**config.mk**
```make
export PLATFORM = ihp-sg13g2
export DESIGN_NAME = dm_ctrl
export DESIGN_NICKNAME = d
export VERILOG_FILES = /design/src/rtl/dm_ctrl_pkg.sv /design/src/rtl/dm_ctrl_wait_timer.sv /design/src/rtl/dm_ctrl.sv
export SDC_FILE = /design/constraint.sdc
export NUM_CORES = 1
export LEC_CHECK = 0
export ABC_AREA = 1
export BUFFER_PORTS_ARGS = -buffer_cell sg13g2_buf_2
export CORE_MARGIN = 35
export CORE_UTILIZATION = 26
export CTS_BUF_LIST = sg13g2_buf_4
export CTS_CLUSTER_SIZE = 8
export DETAILED_ROUTE_END_ITERATION = 12
export PLACE_DENSITY = 0.57
export SYNTH_ARGS = -nofsm -noshare
export SYNTH_HDL_FRONTEND = slang
export SYNTH_SLANG_ARGS = --single-unit
```
**constraint.sdc**
```tcl
create_clock -name clk -period 1.3 [get_ports clk]
set_input_delay 0.26 -clock clk [delete_from_list [all_inputs] [get_ports clk]]
set_output_delay 0.26 -clock clk [all_outputs]
set_load 0.02 [all_outputs]
```
**src/rtl/dm_ctrl_pkg.sv**
```systemverilog
// dm_ctrl_pkg: shared types and constants for the data-memory controller.
//   dm_state_e       : controller FSM states
//   DM_TIMEOUT_DATA  : load result returned when memory never acknowledges
//   DM_MISALIGN_DATA : load result returned for a misaligned load
package dm_ctrl_pkg;

    localparam int unsigned DM_DATA_W = 32;

    typedef enum logic [1:0] {
        DM_IDLE = 2'd0,
        DM_WAIT = 2'd1,
        DM_DONE = 2'd2
    } dm_state_e;

    localparam logic [DM_DATA_W-1:0] DM_TIMEOUT_DATA  = 32'hFFFF_FFFF;
    localparam logic [DM_DATA_W-1:0] DM_MISALIGN_DATA = 32'h0000_0000;

endpackage

```
**src/rtl/dm_ctrl_wait_timer.sv**
```systemverilog
// wait_timer: clearable up-counter that measures cycles spent waiting for ack.
//   clk, reset : clock, synchronous active-low reset
//   clr_i      : force count to zero (held while not waiting)
//   en_i       : count up this cycle
//   expired_c  : count has reached TIMEOUT-1 (combinational)
module wait_timer #(
    parameter int unsigned TIMEOUT = 15
) (
    input  logic clk,
    input  logic reset,
    input  logic clr_i,
    input  logic en_i,
    output logic expired_c
);

    // At least one bit so TIMEOUT=1 still elaborates.
    localparam int unsigned TW = (TIMEOUT > 1) ? $clog2(TIMEOUT) : 1;

    logic [TW-1:0] cnt_q;
    logic [TW-1:0] cnt_d;

    // Next count: clear has priority over increment.
    always_comb begin
        cnt_d = cnt_q;
        if (clr_i) begin
            cnt_d = '0;
        end else if (en_i) begin
            cnt_d = cnt_q + TW'(1);
        end
    end

    always_ff @(posedge clk) begin
        if (!reset) begin
            cnt_q <= '0;
        end else begin
            cnt_q <= cnt_d;
        end
    end

    assign expired_c = (cnt_q == TW'(TIMEOUT - 1));

endmodule

```
**src/rtl/dm_ctrl.sv**
```systemverilog
// dm_ctrl: bridges the CPU data-memory port to a req/ack synchronous memory.
//   CPU side    : dm_read, dm_write, read/write addresses, data_to_dm in;
//                 data_from_dm (registered), stall (combinational) out
//   Errors      : err_misaligned, err_timeout (sticky until reset)
//   Memory side : mem_req, mem_we, mem_addr, mem_wdata out (registered);
//                 mem_rdata, mem_ack in
module dm_ctrl
    import dm_ctrl_pkg::*;
#(
    parameter int unsigned DW      = 32,
    parameter int unsigned AW      = 32,
    parameter int unsigned TIMEOUT = 15
) (
    input  logic          clk,
    input  logic          reset,
    input  logic          dm_read,
    input  logic          dm_write,
    input  logic [AW-1:0] read_address_to_dm,
    input  logic [AW-1:0] write_address_to_dm,
    input  logic [DW-1:0] data_to_dm,
    output logic [DW-1:0] data_from_dm,
    output logic          stall,
    output logic          err_misaligned,
    output logic          err_timeout,
    output logic          mem_req,
    output logic          mem_we,
    output logic [AW-1:0] mem_addr,
    output logic [DW-1:0] mem_wdata,
    input  logic [DW-1:0] mem_rdata,
    input  logic          mem_ack
);

    dm_state_e     state_q, state_d;
    logic          req_q, req_d;
    logic          we_q, we_d;
    logic [AW-1:0] addr_q, addr_d;
    logic [DW-1:0] wdata_q, wdata_d;
    logic [DW-1:0] rdata_q, rdata_d;
    logic          errm_q, errm_d;
    logic          errt_q, errt_d;

    logic          stall_c;
    logic          tmr_clr_c;
    logic          tmr_en_c;
    logic          tmr_expired_c;
    logic [AW-1:0] sel_addr_c;

    // Timer idles at zero outside WAIT, so it is cleared on WAIT entry.
    wait_timer #(
        .TIMEOUT (TIMEOUT)
    ) u_wait_timer (
        .clk       (clk),
        .reset     (reset),
        .clr_i     (tmr_clr_c),
        .en_i      (tmr_en_c),
        .expired_c (tmr_expired_c)
    );

    // Next-state and output logic.
    always_comb begin
        state_d    = state_q;
        req_d      = req_q;
        we_d       = we_q;
        addr_d     = addr_q;
        wdata_d    = wdata_q;
        rdata_d    = rdata_q;
        errm_d     = errm_q;
        errt_d     = errt_q;
        stall_c    = 1'b0;
        tmr_clr_c  = 1'b1;
        tmr_en_c   = 1'b0;
        // Store wins when both requests are raised together.
        sel_addr_c = dm_write ? write_address_to_dm : read_address_to_dm;

        unique case (state_q)
            DM_IDLE: begin
                if (dm_write || dm_read) begin
                    stall_c = 1'b1;
                    we_d    = dm_write;
                    addr_d  = sel_addr_c;
                    wdata_d = data_to_dm;
                    if (sel_addr_c[1:0] != 2'b00) begin
                        // Misaligned: no bus access, finish immediately.
                        errm_d  = 1'b1;
                        state_d = DM_DONE;
                        if (!dm_write) begin
                            rdata_d = DW'(DM_MISALIGN_DATA);
                        end
                    end else begin
                        req_d   = 1'b1;
                        state_d = DM_WAIT;
                    end
                end
            end
            DM_WAIT: begin
                stall_c   = 1'b1;
                tmr_clr_c = 1'b0;
                tmr_en_c  = 1'b1;
                // Ack beats a timeout landing in the same cycle.
                if (mem_ack) begin
                    req_d   = 1'b0;
                    state_d = DM_DONE;
                    if (!we_q) begin
                        rdata_d = mem_rdata;
                    end
                end else if (tmr_expired_c) begin
                    req_d   = 1'b0;
                    errt_d  = 1'b1;
                    state_d = DM_DONE;
                    if (!we_q) begin
                        rdata_d = DW'(DM_TIMEOUT_DATA);
                    end
                end
            end
            DM_DONE: begin
                // Held requests are ignored here so they are not reissued.
                state_d = DM_IDLE;
            end
            default: begin
                state_d = DM_IDLE;
                req_d   = 1'b0;
            end
        endcase
    end

    always_ff @(posedge clk) begin
        if (!reset) begin
            state_q <= DM_IDLE;
            req_q   <= 1'b0;
            we_q    <= 1'b0;
            addr_q  <= '0;
            wdata_q <= '0;
            rdata_q <= '0;
            errm_q  <= 1'b0;
            errt_q  <= 1'b0;
        end else begin
            state_q <= state_d;
            req_q   <= req_d;
            we_q    <= we_d;
            addr_q  <= addr_d;
            wdata_q <= wdata_d;
            rdata_q <= rdata_d;
            errm_q  <= errm_d;
            errt_q  <= errt_d;
        end
    end

    assign data_from_dm   = rdata_q;
    assign stall          = stall_c;
    assign err_misaligned = errm_q;
    assign err_timeout    = errt_q;
    assign mem_req        = req_q;
    assign mem_we         = we_q;
    assign mem_addr       = addr_q;
    assign mem_wdata      = wdata_q;

endmodule

```
==> flow_metrics.py, run 1 <==
metrics = {
    "setup_path": {
        "reg2reg_depth": 9,
        "crit_arrival_ps": 950,
        "crit_fanout": 6,
        "crit_required_ps": 1040,
        "crit_type": "reg2out",
        "r2r-start": "state_q[1]$_SDFFE_PN0P_",
        "regToRegEndpoint": "mem_addr[10]$_SDFFE_PN0P_",
        "worstSetupStartpointType": "flip-flop",
        "reg2reg_slack_ps": 100,
        "worstSetupEndpointType": "primary output",
    },
    "sta": {
        "maxSlewViolCount": 0,
        "finalHoldViolCount": 0,
        "tightest_slew_ps": 188,
        "whs_ps": 141,
        "period_needed_ps": 1210,
        "setup_viol": 0,
        "slew_headroom_pct": 92.5,
        "skew_ps": 8.58,
        "clock.fmax_mhz": 823,
        "grt_setup_unrepaired": "yes",
        "period_share_pct": 93.4,
        "drv_fanout": 1,
    },
    "floorplan": {
        "die_y_um": 261,
        "core.rowCount": 49,
        "start_util_pct": 26.8,
        "die_w_um": 261,
        "ios": 234,
        "core_um2": 35400,
        "n_tap_cell": 0,
        "dieArea_um2": 68200,
    },
    "final_layout": {
        "final_cell_mix": "249 x buf_2, 106 x tiehi, 104 x dfrbpq_1",
        "finalNonFillerCells": 1020,
        "n_antenna_cell": 0,
        "finish.net_count": 1149,
        "final_common_cell": "buf_2",
        "drive_gt1_share_pct": 32.5,
        "synthToLayoutAreaGrowth_pct": 39.5,
    },
    "clock_network": {
        "cts.path.max_buffers": 2,
        "clock_latency_ps": 310,
        "clk_pin_slew_ps": 60,
        "cts_root_buffer": "buf_4",
        "cts-buffers-inserted": 17,
        "cts_htree_levels": 4,
        "cts_tree": "done",
        "cts_sinks": 106,
    },
    "global_routing": {
        "grt_pass1_vias": 5222,
        "grt_pass1_wl_um": 42100,
        "antenna_found_initial": 0,
        "grt_use_total_pct": 5.67,
        "grt_max_degree": 17,
        "grt.overflow.total": 0,
    },
    "hold_path": {
        "min_path_cells": 3,
        "whs_endpoint": "mem_wdata[8]$_SDFFE_PN0P_",
        "min_from": "data_to_dm[8]",
        "min_path_type": "in2reg",
    },
    "drt": {
        "routed_wl_um": 29600,
        "wl_metal2_um": 18300,
        "wl_per_cell_um": 29.0,
        "viasPerCell": 4.99,
        "drt_iter0_drc": 299,
        "dr_wl_metal3_um": 10900,
        "antenna_left": 0,
        "dr_wl_metal4_um": 333,
        "dr.pass1.iters": 4,
        "vias": 5087,
        "drc_errors": 0,
    },
    "logic_synthesis": {
        "ys_seq_area_share_pct": 54.7,
        "yosysWarnings": 1,
        "syn-cell-area_um2": 9490,
        "synth_cells": 612,
        "yosys.cell_types.count": 24,
        "ys_ff_latch": 106,
        "avgSynthCellArea_um2": 15.5,
    },
    "power_and_ir_drop": {
        "leakage_nw": 1440,
        "peakVddDrop_mv": 10.2,
        "power.density_nw_per_um2": 608,
    },
    "place": {
        "dp_cells": 989,
        "numPortBuffers": 233,
        "gp_congestion": 0.532,
        "dp_hpwl_um": 25400,
    },
    "status": {
        "status": "finished with violations",
        "violations": "max-fanout violations",
    },
    "run": {
        "max_cap_violations": 0,
    },
}
[kinds of logic after synthesis]
kind of cell | after synthesis | share of synthesized area [%]
AND/OR/NAND/NOR | 200 | 18.1
AO/OA/AOI/OAI | 196 | 18.8
buffers and inverters | 108 | 8.18
flip-flops | 106 | 54.7
XOR/XNOR | 1 | 0.153
other | 1 | 0.0764
[routing by layer]
metal   global-route usage, %  up-vias  share of wire [%]
Metal2                   16.0     2241                 62
Metal4                      0        5                1.1
Metal5                      0        -              0.037
Metal3                   7.56       54                 37
Metal1                      -     2787                  -
[registers in the layout, summed over array words and instances, names as in the netlist]
register and count:
data_from_dm 32, mem_addr 32, mem_wdata 32, u_wait_timer.cnt_q 4, state_q 2, err_misaligned 1, err_timeout 1, mem_req 1
mem_we 1
[per-stage QoR]
stage	setup WS (ps)	cell area, um2	total power, mW	util (%)	setup TNS, ps
after global routing	-11.8	13200	8.47	37.4	-11.8
final	85.4	13200	8.06	37.4	0
after global placement	-34.9	12800	6.83	36.2	-662
after CTS	3.04	13100	8.13	37.1	0
after detailed placement	-63.3	12800	6.85	36.2	-1600
after floorplan	49.1	10300	6.01	-	0
[cell usage after synthesis]
cell type / count / area, um2
nand3_1: 35 / 318
nand2b_1: 2 / 18.1
nor2b_1: 32 / 290
buf_4: 2 / 29.0
inv_1: 57 / 310
dfrbpq_1: 106 / 5190
inv_2: 2 / 14.5
nand2_2: 21 / 229
xor2_1: 1 / 14.5
nor2b_2: 10 / 127
nor3_1: 2 / 18.1
buf_1: 35 / 254
a21oi_1: 100 / 907
nor2_2: 2 / 21.8
and2_1: 1 / 9.07
tiehi: 1 / 7.26
inv_4: 1 / 10.9
nand2_1: 39 / 283
o21ai_1: 95 / 862
buf_2: 7 / 63.5
or2_1: 1 / 9.07
a21o_1: 1 / 12.7
buf_8: 4 / 94.3
nor2_1: 55 / 399
[report_power, final]
part           total [mW]  internal [mW]  switching [mW]
registers            5.00           4.88           0.120
logic                1.81          0.785            1.02
clock network        1.25          0.494           0.751
[worst max-delay path, cell delays in order, from the launching register on]
cell	delay [ps]
dfrbpq_2	200
nor2_2	90
nand2_2	80
buf_8	90
buf_16	70
nand2_2	40
buf_8	80
[final cells by class]
type / instances / area (um2)
clock buffers: 17 / 247
clock inverters: 6 / 32.7
fillers: 2336 / 22100
inverters: 60 / 337
multi-input cells: 397 / 3540
flip-flops and latches: 106 / 5200
tie cells: 106 / 769
repair buffers: 328 / 3130
[worst max path at each step]
| stage | start | endpoint | slack, ps | cells past startpoint |
|---|---|---|---|---|
| 2_1_floorplan | dm_write | stall | 50 | 8 |
| 3_3_place_gp | dm_write | data_from_dm[22]$_SDFFE_PN0P_ | -30 | 10 |
| 3_5_place_dp | dm_write | mem_addr[10]$_SDFFE_PN0P_ | -60 | 10 |
| 4_1_cts | state_q[0]$_SDFFE_PN0P_ | stall | 3 | 6 |
| 5_1_grt | state_q[0]$_SDFFE_PN0P_ | stall | -10 | 6 |
| 6_report | state_q[1]$_SDFFE_PN0P_ | stall | 90 | 6 |
[what timing repair did]
item / CTS / global route
resized for setup: 8 / 10
pin swaps: 1 / 4
endpoints found under the setup margin: 1 / 33
setup buffers: 2 / 6
hold buffers: 0 / 0
No activity file was read; power rests on OpenSTA's default activity.
==> inputs of run 2 (changes only) <==
--- a/config.mk
+++ b/config.mk
@@ -7,11 +7,11 @@
 export LEC_CHECK = 0
 export ABC_AREA = 1
 export BUFFER_PORTS_ARGS = -buffer_cell sg13g2_buf_2
-export CORE_MARGIN = 35
 export CORE_UTILIZATION = 26
 export CTS_BUF_LIST = sg13g2_buf_4
 export CTS_CLUSTER_SIZE = 8
 export DETAILED_ROUTE_END_ITERATION = 12
+export HOLD_SLACK_MARGIN = 0.02
 export PLACE_DENSITY = 0.57
 export SYNTH_ARGS = -nofsm -noshare
 export SYNTH_HDL_FRONTEND = slang
==> constraint.sdc (replaced) <==
create_clock -name clk -period 1.4 [get_ports clk]
set_input_delay 0.28 -clock clk [delete_from_list [all_inputs] [get_ports clk]]
set_output_delay 0.28 -clock clk [all_outputs]
set_load 0.02 [all_outputs]
==> run 2 against run 1 <==
Effect of this change: the run still ends with max-fanout violations unresolved; register-to-register slack better by 40 ps; clock power down 8%; count of clock-buffer cells in the layout unchanged; critical endpoint unchanged; largest power group unchanged.
==> flow_metrics.py, run 2 (synthesis gave the netlist of run 1 again) <==
metrics = {
    "power_and_ir_drop": {
        "power.share.switching_pct": 23.0,
        "finalPower_mw": 7.32,
        "p_clk_share_pct": 15.7,
        "peakVddDrop_mv": 11.3,
        "power.density_nw_per_um2": 564,
        "leakage_nw": 1490,
        "seqPwrFrac_pct": 63.5,
        "power.internal_mw": 5.64,
        "p_comb_share_pct": 20.8,
        "power.net_switching_mw": 1.68,
    },
    "final_layout": {
        "finalNonFillerCells": 1015,
        "final_common_cell": "buf_2",
        "final_cell_mix": "247 x buf_2, 106 x dfrbpq_1, 106 x tiehi",
        "final_util_pct": 36.1,
        "synthToLayoutAreaGrowth_pct": 36.8,
        "drive_gt1_share_pct": 30.3,
        "finish.net_count": 1144,
        "n_antenna_cell": 0,
    },
    "setup_path": {
        "worstSetupStartpointType": "flip-flop",
        "crit_fanout": 8,
        "reg2reg_depth": 11,
        "worstSetupEndpointType": "primary output",
        "reg2reg_slack_ps": 140,
        "r2r-start": "state_q[1]$_SDFFE_PN0P_",
        "crit_arrival_ps": 1030,
        "crit_required_ps": 1120,
        "crit_type": "reg2out",
        "regToRegEndpoint": "data_from_dm[9]$_SDFFE_PN0P_",
    },
    "floorplan": {
        "ios": 234,
        "n_tap_cell": 0,
        "core.rowCount": 50,
        "dieArea_um2": 51100,
        "start_util_pct": 26.4,
        "core_um2": 36000,
        "die_w_um": 226,
        "die_y_um": 226,
    },
    "place": {
        "numPortBuffers": 233,
        "dp_cells": 992,
        "dp_hpwl_um": 20400,
        "gp_congestion": 0.543,
    },
    "sta": {
        "drv_fanout": 1,
        "clock.fmax_mhz": 765,
        "period_share_pct": 93.3,
        "skew_ps": 8.57,
        "tightest_slew_ps": 184,
        "setup_viol": 0,
        "period_needed_ps": 1310,
        "finalHoldViolCount": 0,
        "whs_ps": 177,
        "grt_setup_unrepaired": "no",
        "slew_headroom_pct": 92.7,
        "maxSlewViolCount": 0,
    },
    "drt": {
        "antenna_left": 0,
        "viasPerCell": 4.83,
        "drc_errors": 0,
        "vias": 4903,
        "dr.pass1.iters": 6,
        "wl_per_cell_um": 24.0,
        "drt_iter0_drc": 200,
        "routed_wl_um": 24400,
    },
    "hold_path": {
        "min_path_cells": 3,
        "whs_endpoint": "mem_wdata[18]$_SDFFE_PN0P_",
        "min_path_type": "in2reg",
        "min_from": "data_to_dm[18]",
    },
    "global_routing": {
        "antenna_found_initial": 0,
        "grtUsagemetal3_pct": 8.99,
        "grt_pass1_vias": 5115,
        "busiest_layer": "Metal2",
        "grt.overflow.total": 0,
        "grt_pass1_wl_um": 35700,
        "grt_use_total_pct": 6.28,
        "metal2_usage_pct": 16.9,
        "use_metal4_pct": 0.0943,
        "grt_max_degree": 17,
    },
    "status": {
        "status": "finished with violations",
        "violations": "max-fanout violations",
    },
    "clock_network": {
        "cts_tree": "done",
        "cts_htree_levels": 4,
        "clock_latency_ps": 310,
        "cts-buffers-inserted": 17,
        "cts.path.max_buffers": 2,
        "clk_pin_slew_ps": 50,
        "cts_root_buffer": "buf_4",
        "cts_sinks": 106,
    },
    "run": {
        "max_cap_violations": 0,
    },
}
-- run 2: cell types whose count changed in the layout (fill, tap and decap cells not counted), moves of 2 or more --
cell,before,now
nand2_1,36,39
inv_2,3,1
dfrbpq_2,2,0
buf_8,13,5
buf_4,23,18
dfrbpq_1,104,106
buf_2,249,247
nand2_2,24,21
buf_1,59,70
-- run 2: layout make-up --
cell class                 count  area, um2
sequential                   106       5190
clock buffer                  17        247
clock inverter                 6       32.7
tie                          106        769
multi-input combinational    397       3530
fill                        2425      23000
timing repair buffer         323       2880
inverter                      60        339
-- run 2: critical path, stage by stage, from the launching register on --
cell and delay (ps):
dfrbpq_1 210, nor2_2 90, nand2_1 80, buf_2 130, nand2_1 100, buf_2 130
-- run 2: per-stage QoR --
stage               setup TNS, ps  instance area [um2]  setup slack, ps
global route                    0                13000             3.55
global placement                0                12700             33.3
detailed placement          -1.88                12700            -1.88
finish                          0                13000             93.3
CTS                             0                13000             19.9
floorplan                       0                10300              109
-- run 2: worst max path at each step --
stage,startpoint,end,slack [ps],cells after the start
3_5_place_dp,dm_write,mem_addr[26]$_SDFFE_PN0P_,-2,8
2_1_floorplan,dm_write,stall,110,8
4_1_cts,state_q[1]$_SDFFE_PN0P_,stall,20,5
3_3_place_gp,dm_write,data_from_dm[14]$_SDFFE_PN0P_,30,11
5_1_grt,state_q[1]$_SDFFE_PN0P_,stall,4,5
6_report,state_q[1]$_SDFFE_PN0P_,stall,90,5
-- run 2: power by group through the flow --
| stage | combinational [mW] | sequential (mW) | clock, mW |
|---|---|---|---|
| final | 1.52 | 4.65 | 1.15 |
| after floorplan | 0.689 | 4.89 | 0 |
| after CTS | 1.55 | 4.65 | 1.21 |
| after global routing | 1.70 | 4.67 | 1.33 |
| after detailed placement | 1.54 | 4.72 | 0 |
| after global placement | 1.53 | 4.71 | 0 |
-- run 2: metal layers --
layer / vias to the layer above / wire length (um) / part of all wire (%)
Metal1: 2773 / - / -
Metal2: 2088 / 14500 / 60
Metal3: 42 / 9510 / 39
Metal4: 0 / 361 / 1.5
Metal5: - / 0 / 0
-- run 2: repair_timing --
item / 4_1_cts / 5_1_grt
endpoints found under the hold margin: 0 / 0
endpoints found under the setup margin: 0 / 30
setup buffers: 0 / 0
hold buffers: 0 / 0
gates resized for setup: 0 / 3
==> inputs of run 3 (changes only) <==
--- a/config.mk
+++ b/config.mk
@@ -12,7 +12,7 @@
 export CTS_CLUSTER_SIZE = 8
 export DETAILED_ROUTE_END_ITERATION = 12
 export HOLD_SLACK_MARGIN = 0.02
-export PLACE_DENSITY = 0.57
+export PLACE_DENSITY_LB_ADDON = 0.3
 export SYNTH_ARGS = -nofsm -noshare
 export SYNTH_HDL_FRONTEND = slang
 export SYNTH_SLANG_ARGS = --single-unit
==> run 3 against run 2 <==
Effect of this change: the flow still finishes with violations (max-fanout violations); count of clock-buffer cells in the layout stayed put; total power is 0.38% higher; sequential share of layout area unchanged; maximum frequency is 3.2% higher; clock skew is 1.7 ps lower; worst setup slack gained 41 ps; cell count decreased by 0.59%; hold slack worse by 10 ps; utilization is the same; sequential cell count is the same.
==> flow_metrics.py, run 3 (synthesis gave the netlist of run 1 again) <==
metrics = {
    "global_routing": {
        "grt_pass1_vias": 5130,
        "antenna_found_initial": 0,
        "grt_use_total_pct": 6.40,
        "grt_pass1_wl_um": 36300,
        "grt_max_degree": 17,
        "grt.overflow.total": 0,
    },
    "hold_path": {
        "min_from": "data_to_dm[9]",
        "min_path_type": "in2reg",
        "min_path_cells": 3,
        "whs_endpoint": "mem_wdata[9]$_SDFFE_PN0P_",
    },
    "sta": {
        "setup_total_negative_slack_ps": 0,
        "whs_ps": 167,
        "skew_ps": 6.89,
        "setup_viol": 0,
        "tightest_slew_ps": 253,
        "finalHoldViolCount": 0,
        "grt_setup_unrepaired": "no",
        "drv_fanout": 1,
        "period_share_pct": 90.4,
        "period_needed_ps": 1270,
        "slew_headroom_pct": 89.9,
        "clock.fmax_mhz": 790,
        "maxSlewViolCount": 0,
    },
    "power_and_ir_drop": {
        "power.internal_mw": 5.65,
        "seqPwrFrac_pct": 63.3,
        "peakVddDrop_mv": 6.20,
        "power.net_switching_mw": 1.70,
        "power.share.switching_pct": 23.1,
        "leakage_nw": 1490,
        "p_comb_share_pct": 21.0,
        "p_clk_share_pct": 15.7,
        "power.density_nw_per_um2": 566,
        "finalPower_mw": 7.35,
    },
    "final_layout": {
        "final.fill_count": 2424,
        "n_antenna_cell": 0,
        "drive_gt1_share_pct": 30.6,
        "finish.net_count": 1138,
        "synthToLayoutAreaGrowth_pct": 36.8,
        "final_util_pct": 36.1,
        "final_cell_mix": "243 x buf_2, 106 x dfrbpq_1, 106 x tiehi",
        "finalNonFillerCells": 1009,
        "final_common_cell": "buf_2",
    },
    "clock_network": {
        "cts-buffers-inserted": 17,
        "cts_htree_levels": 4,
        "hold_buffers": 0,
        "cts.path.max_buffers": 2,
        "cts_root_buffer": "buf_4",
        "cts_tree": "done",
        "cts_sinks": 106,
        "clock_latency_ps": 310,
        "clk_pin_slew_ps": 60,
    },
    "setup_path": {
        "path_cells": "nor2_2, nand2_1, buf_4, nand2_1, buf_2",
        "worstSetupEndpointType": "primary output",
        "crit_arrival_ps": 990,
        "crit_type": "reg2out",
        "slowest_stage": "dfrbpq_1",
        "r2r-start": "u_wait_timer.cnt_q[1]$_SDFFE_PN0P_",
        "cpMostUsedCell": "nand2_1",
        "reg2reg_slack_ps": 150,
        "cp_top_family": "buffers and inverters",
        "cp_num_buf_inv": 2,
        "crit_required_ps": 1120,
        "crit_fanout": 5,
        "worstSetupStartpointType": "flip-flop",
        "regToRegEndpoint": "data_from_dm[5]$_SDFFE_PN0P_",
        "cpPeakStageDelay_ps": 210,
        "reg2reg_depth": 10,
    },
    "drt": {
        "dr_wl_metal3_um": 9870,
        "routed_wl_um": 24700,
        "viasPerCell": 4.87,
        "wl_per_cell_um": 24.5,
        "vias": 4910,
        "drc_errors": 0,
        "drt_iter0_drc": 224,
        "wl_metal2_um": 14500,
        "antenna_left": 0,
        "top_layer": "Metal4",
        "dr.pass1.iters": 4,
        "dr_wl_metal4_um": 332,
    },
    "place": {
        "gp_congestion": 0.532,
        "numPortBuffers": 233,
        "dp_hpwl_um": 20400,
        "dp_cells": 983,
    },
    "status": {
        "status": "finished with violations",
        "violations": "max-fanout violations",
    },
    "floorplan": {
        "start_util_pct": 26.4,
        "core_um2": 36000,
        "dieArea_um2": 51100,
        "die_y_um": 226,
        "ios": 234,
        "core.rowCount": 50,
        "die_w_um": 226,
        "n_tap_cell": 0,
    },
    "run": {
        "max_cap_violations": 0,
    },
}
run 3: layer usage:
metal,vias up,track usage [%]
Metal5,-,0
Metal3,65,9.57
Metal1,2764,-
Metal4,0,0
Metal2,2081,16.8
run 3: power by group through the flow:
| stage | clock network (mW) | registers, mW | logic [mW] |
|---|---|---|---|
| after floorplan | 0 | 4.89 | 0.689 |
| after global placement | 0 | 4.71 | 1.54 |
| after detailed placement | 0 | 4.72 | 1.54 |
| after CTS | 1.24 | 4.65 | 1.55 |
| after global routing | 1.35 | 4.67 | 1.71 |
| final | 1.16 | 4.65 | 1.54 |
run 3: through the flow:
step                worst slack (ps)  cell area [um2]
floorplan                        109            10300
global placement                6.39            12700
detailed placement             -26.4            12700
CTS                             2.17            12900
global route                   0.754            13000
finish                           134            13000
run 3: area by class of cell:
type,count,area (um2),share of cell area (%)
flip-flops and latches,106,5190,40.0
multi-input cells,397,3530,27.1
repair buffers,317,2880,22.2
tie cells,106,769,5.92
inverters,60,336,2.58
clock buffers,17,247,1.90
clock inverters,6,32.7,0.251
run 3: what timing repair did:
action,in CTS,in global routing
setup buffers,0,3
endpoints found under the setup margin,0,31
gates resized for setup,0,3
run 3: worst max path at each step:
stage / start / to / slack [ps] / depth (start not counted)
floorplan: dm_write / stall / 110 / 8
global placement: dm_write / data_from_dm[30]$_SDFFE_PN0P_ / 6 / 10
detailed placement: dm_write / data_from_dm[23]$_SDFFE_PN0P_ / -30 / 11
CTS: state_q[0]$_SDFFE_PN0P_ / stall / 2 / 5
global route: state_q[0]$_SDFFE_PN0P_ / stall / 0.8 / 5
finish: state_q[0]$_SDFFE_PN0P_ / stall / 130 / 5
run 3: worst register-to-register path: cells and delay by family (launching register included):
kind          cells  stage delay [ps]
flops             1              200
simple gates      7              640
buf+inv           3              300
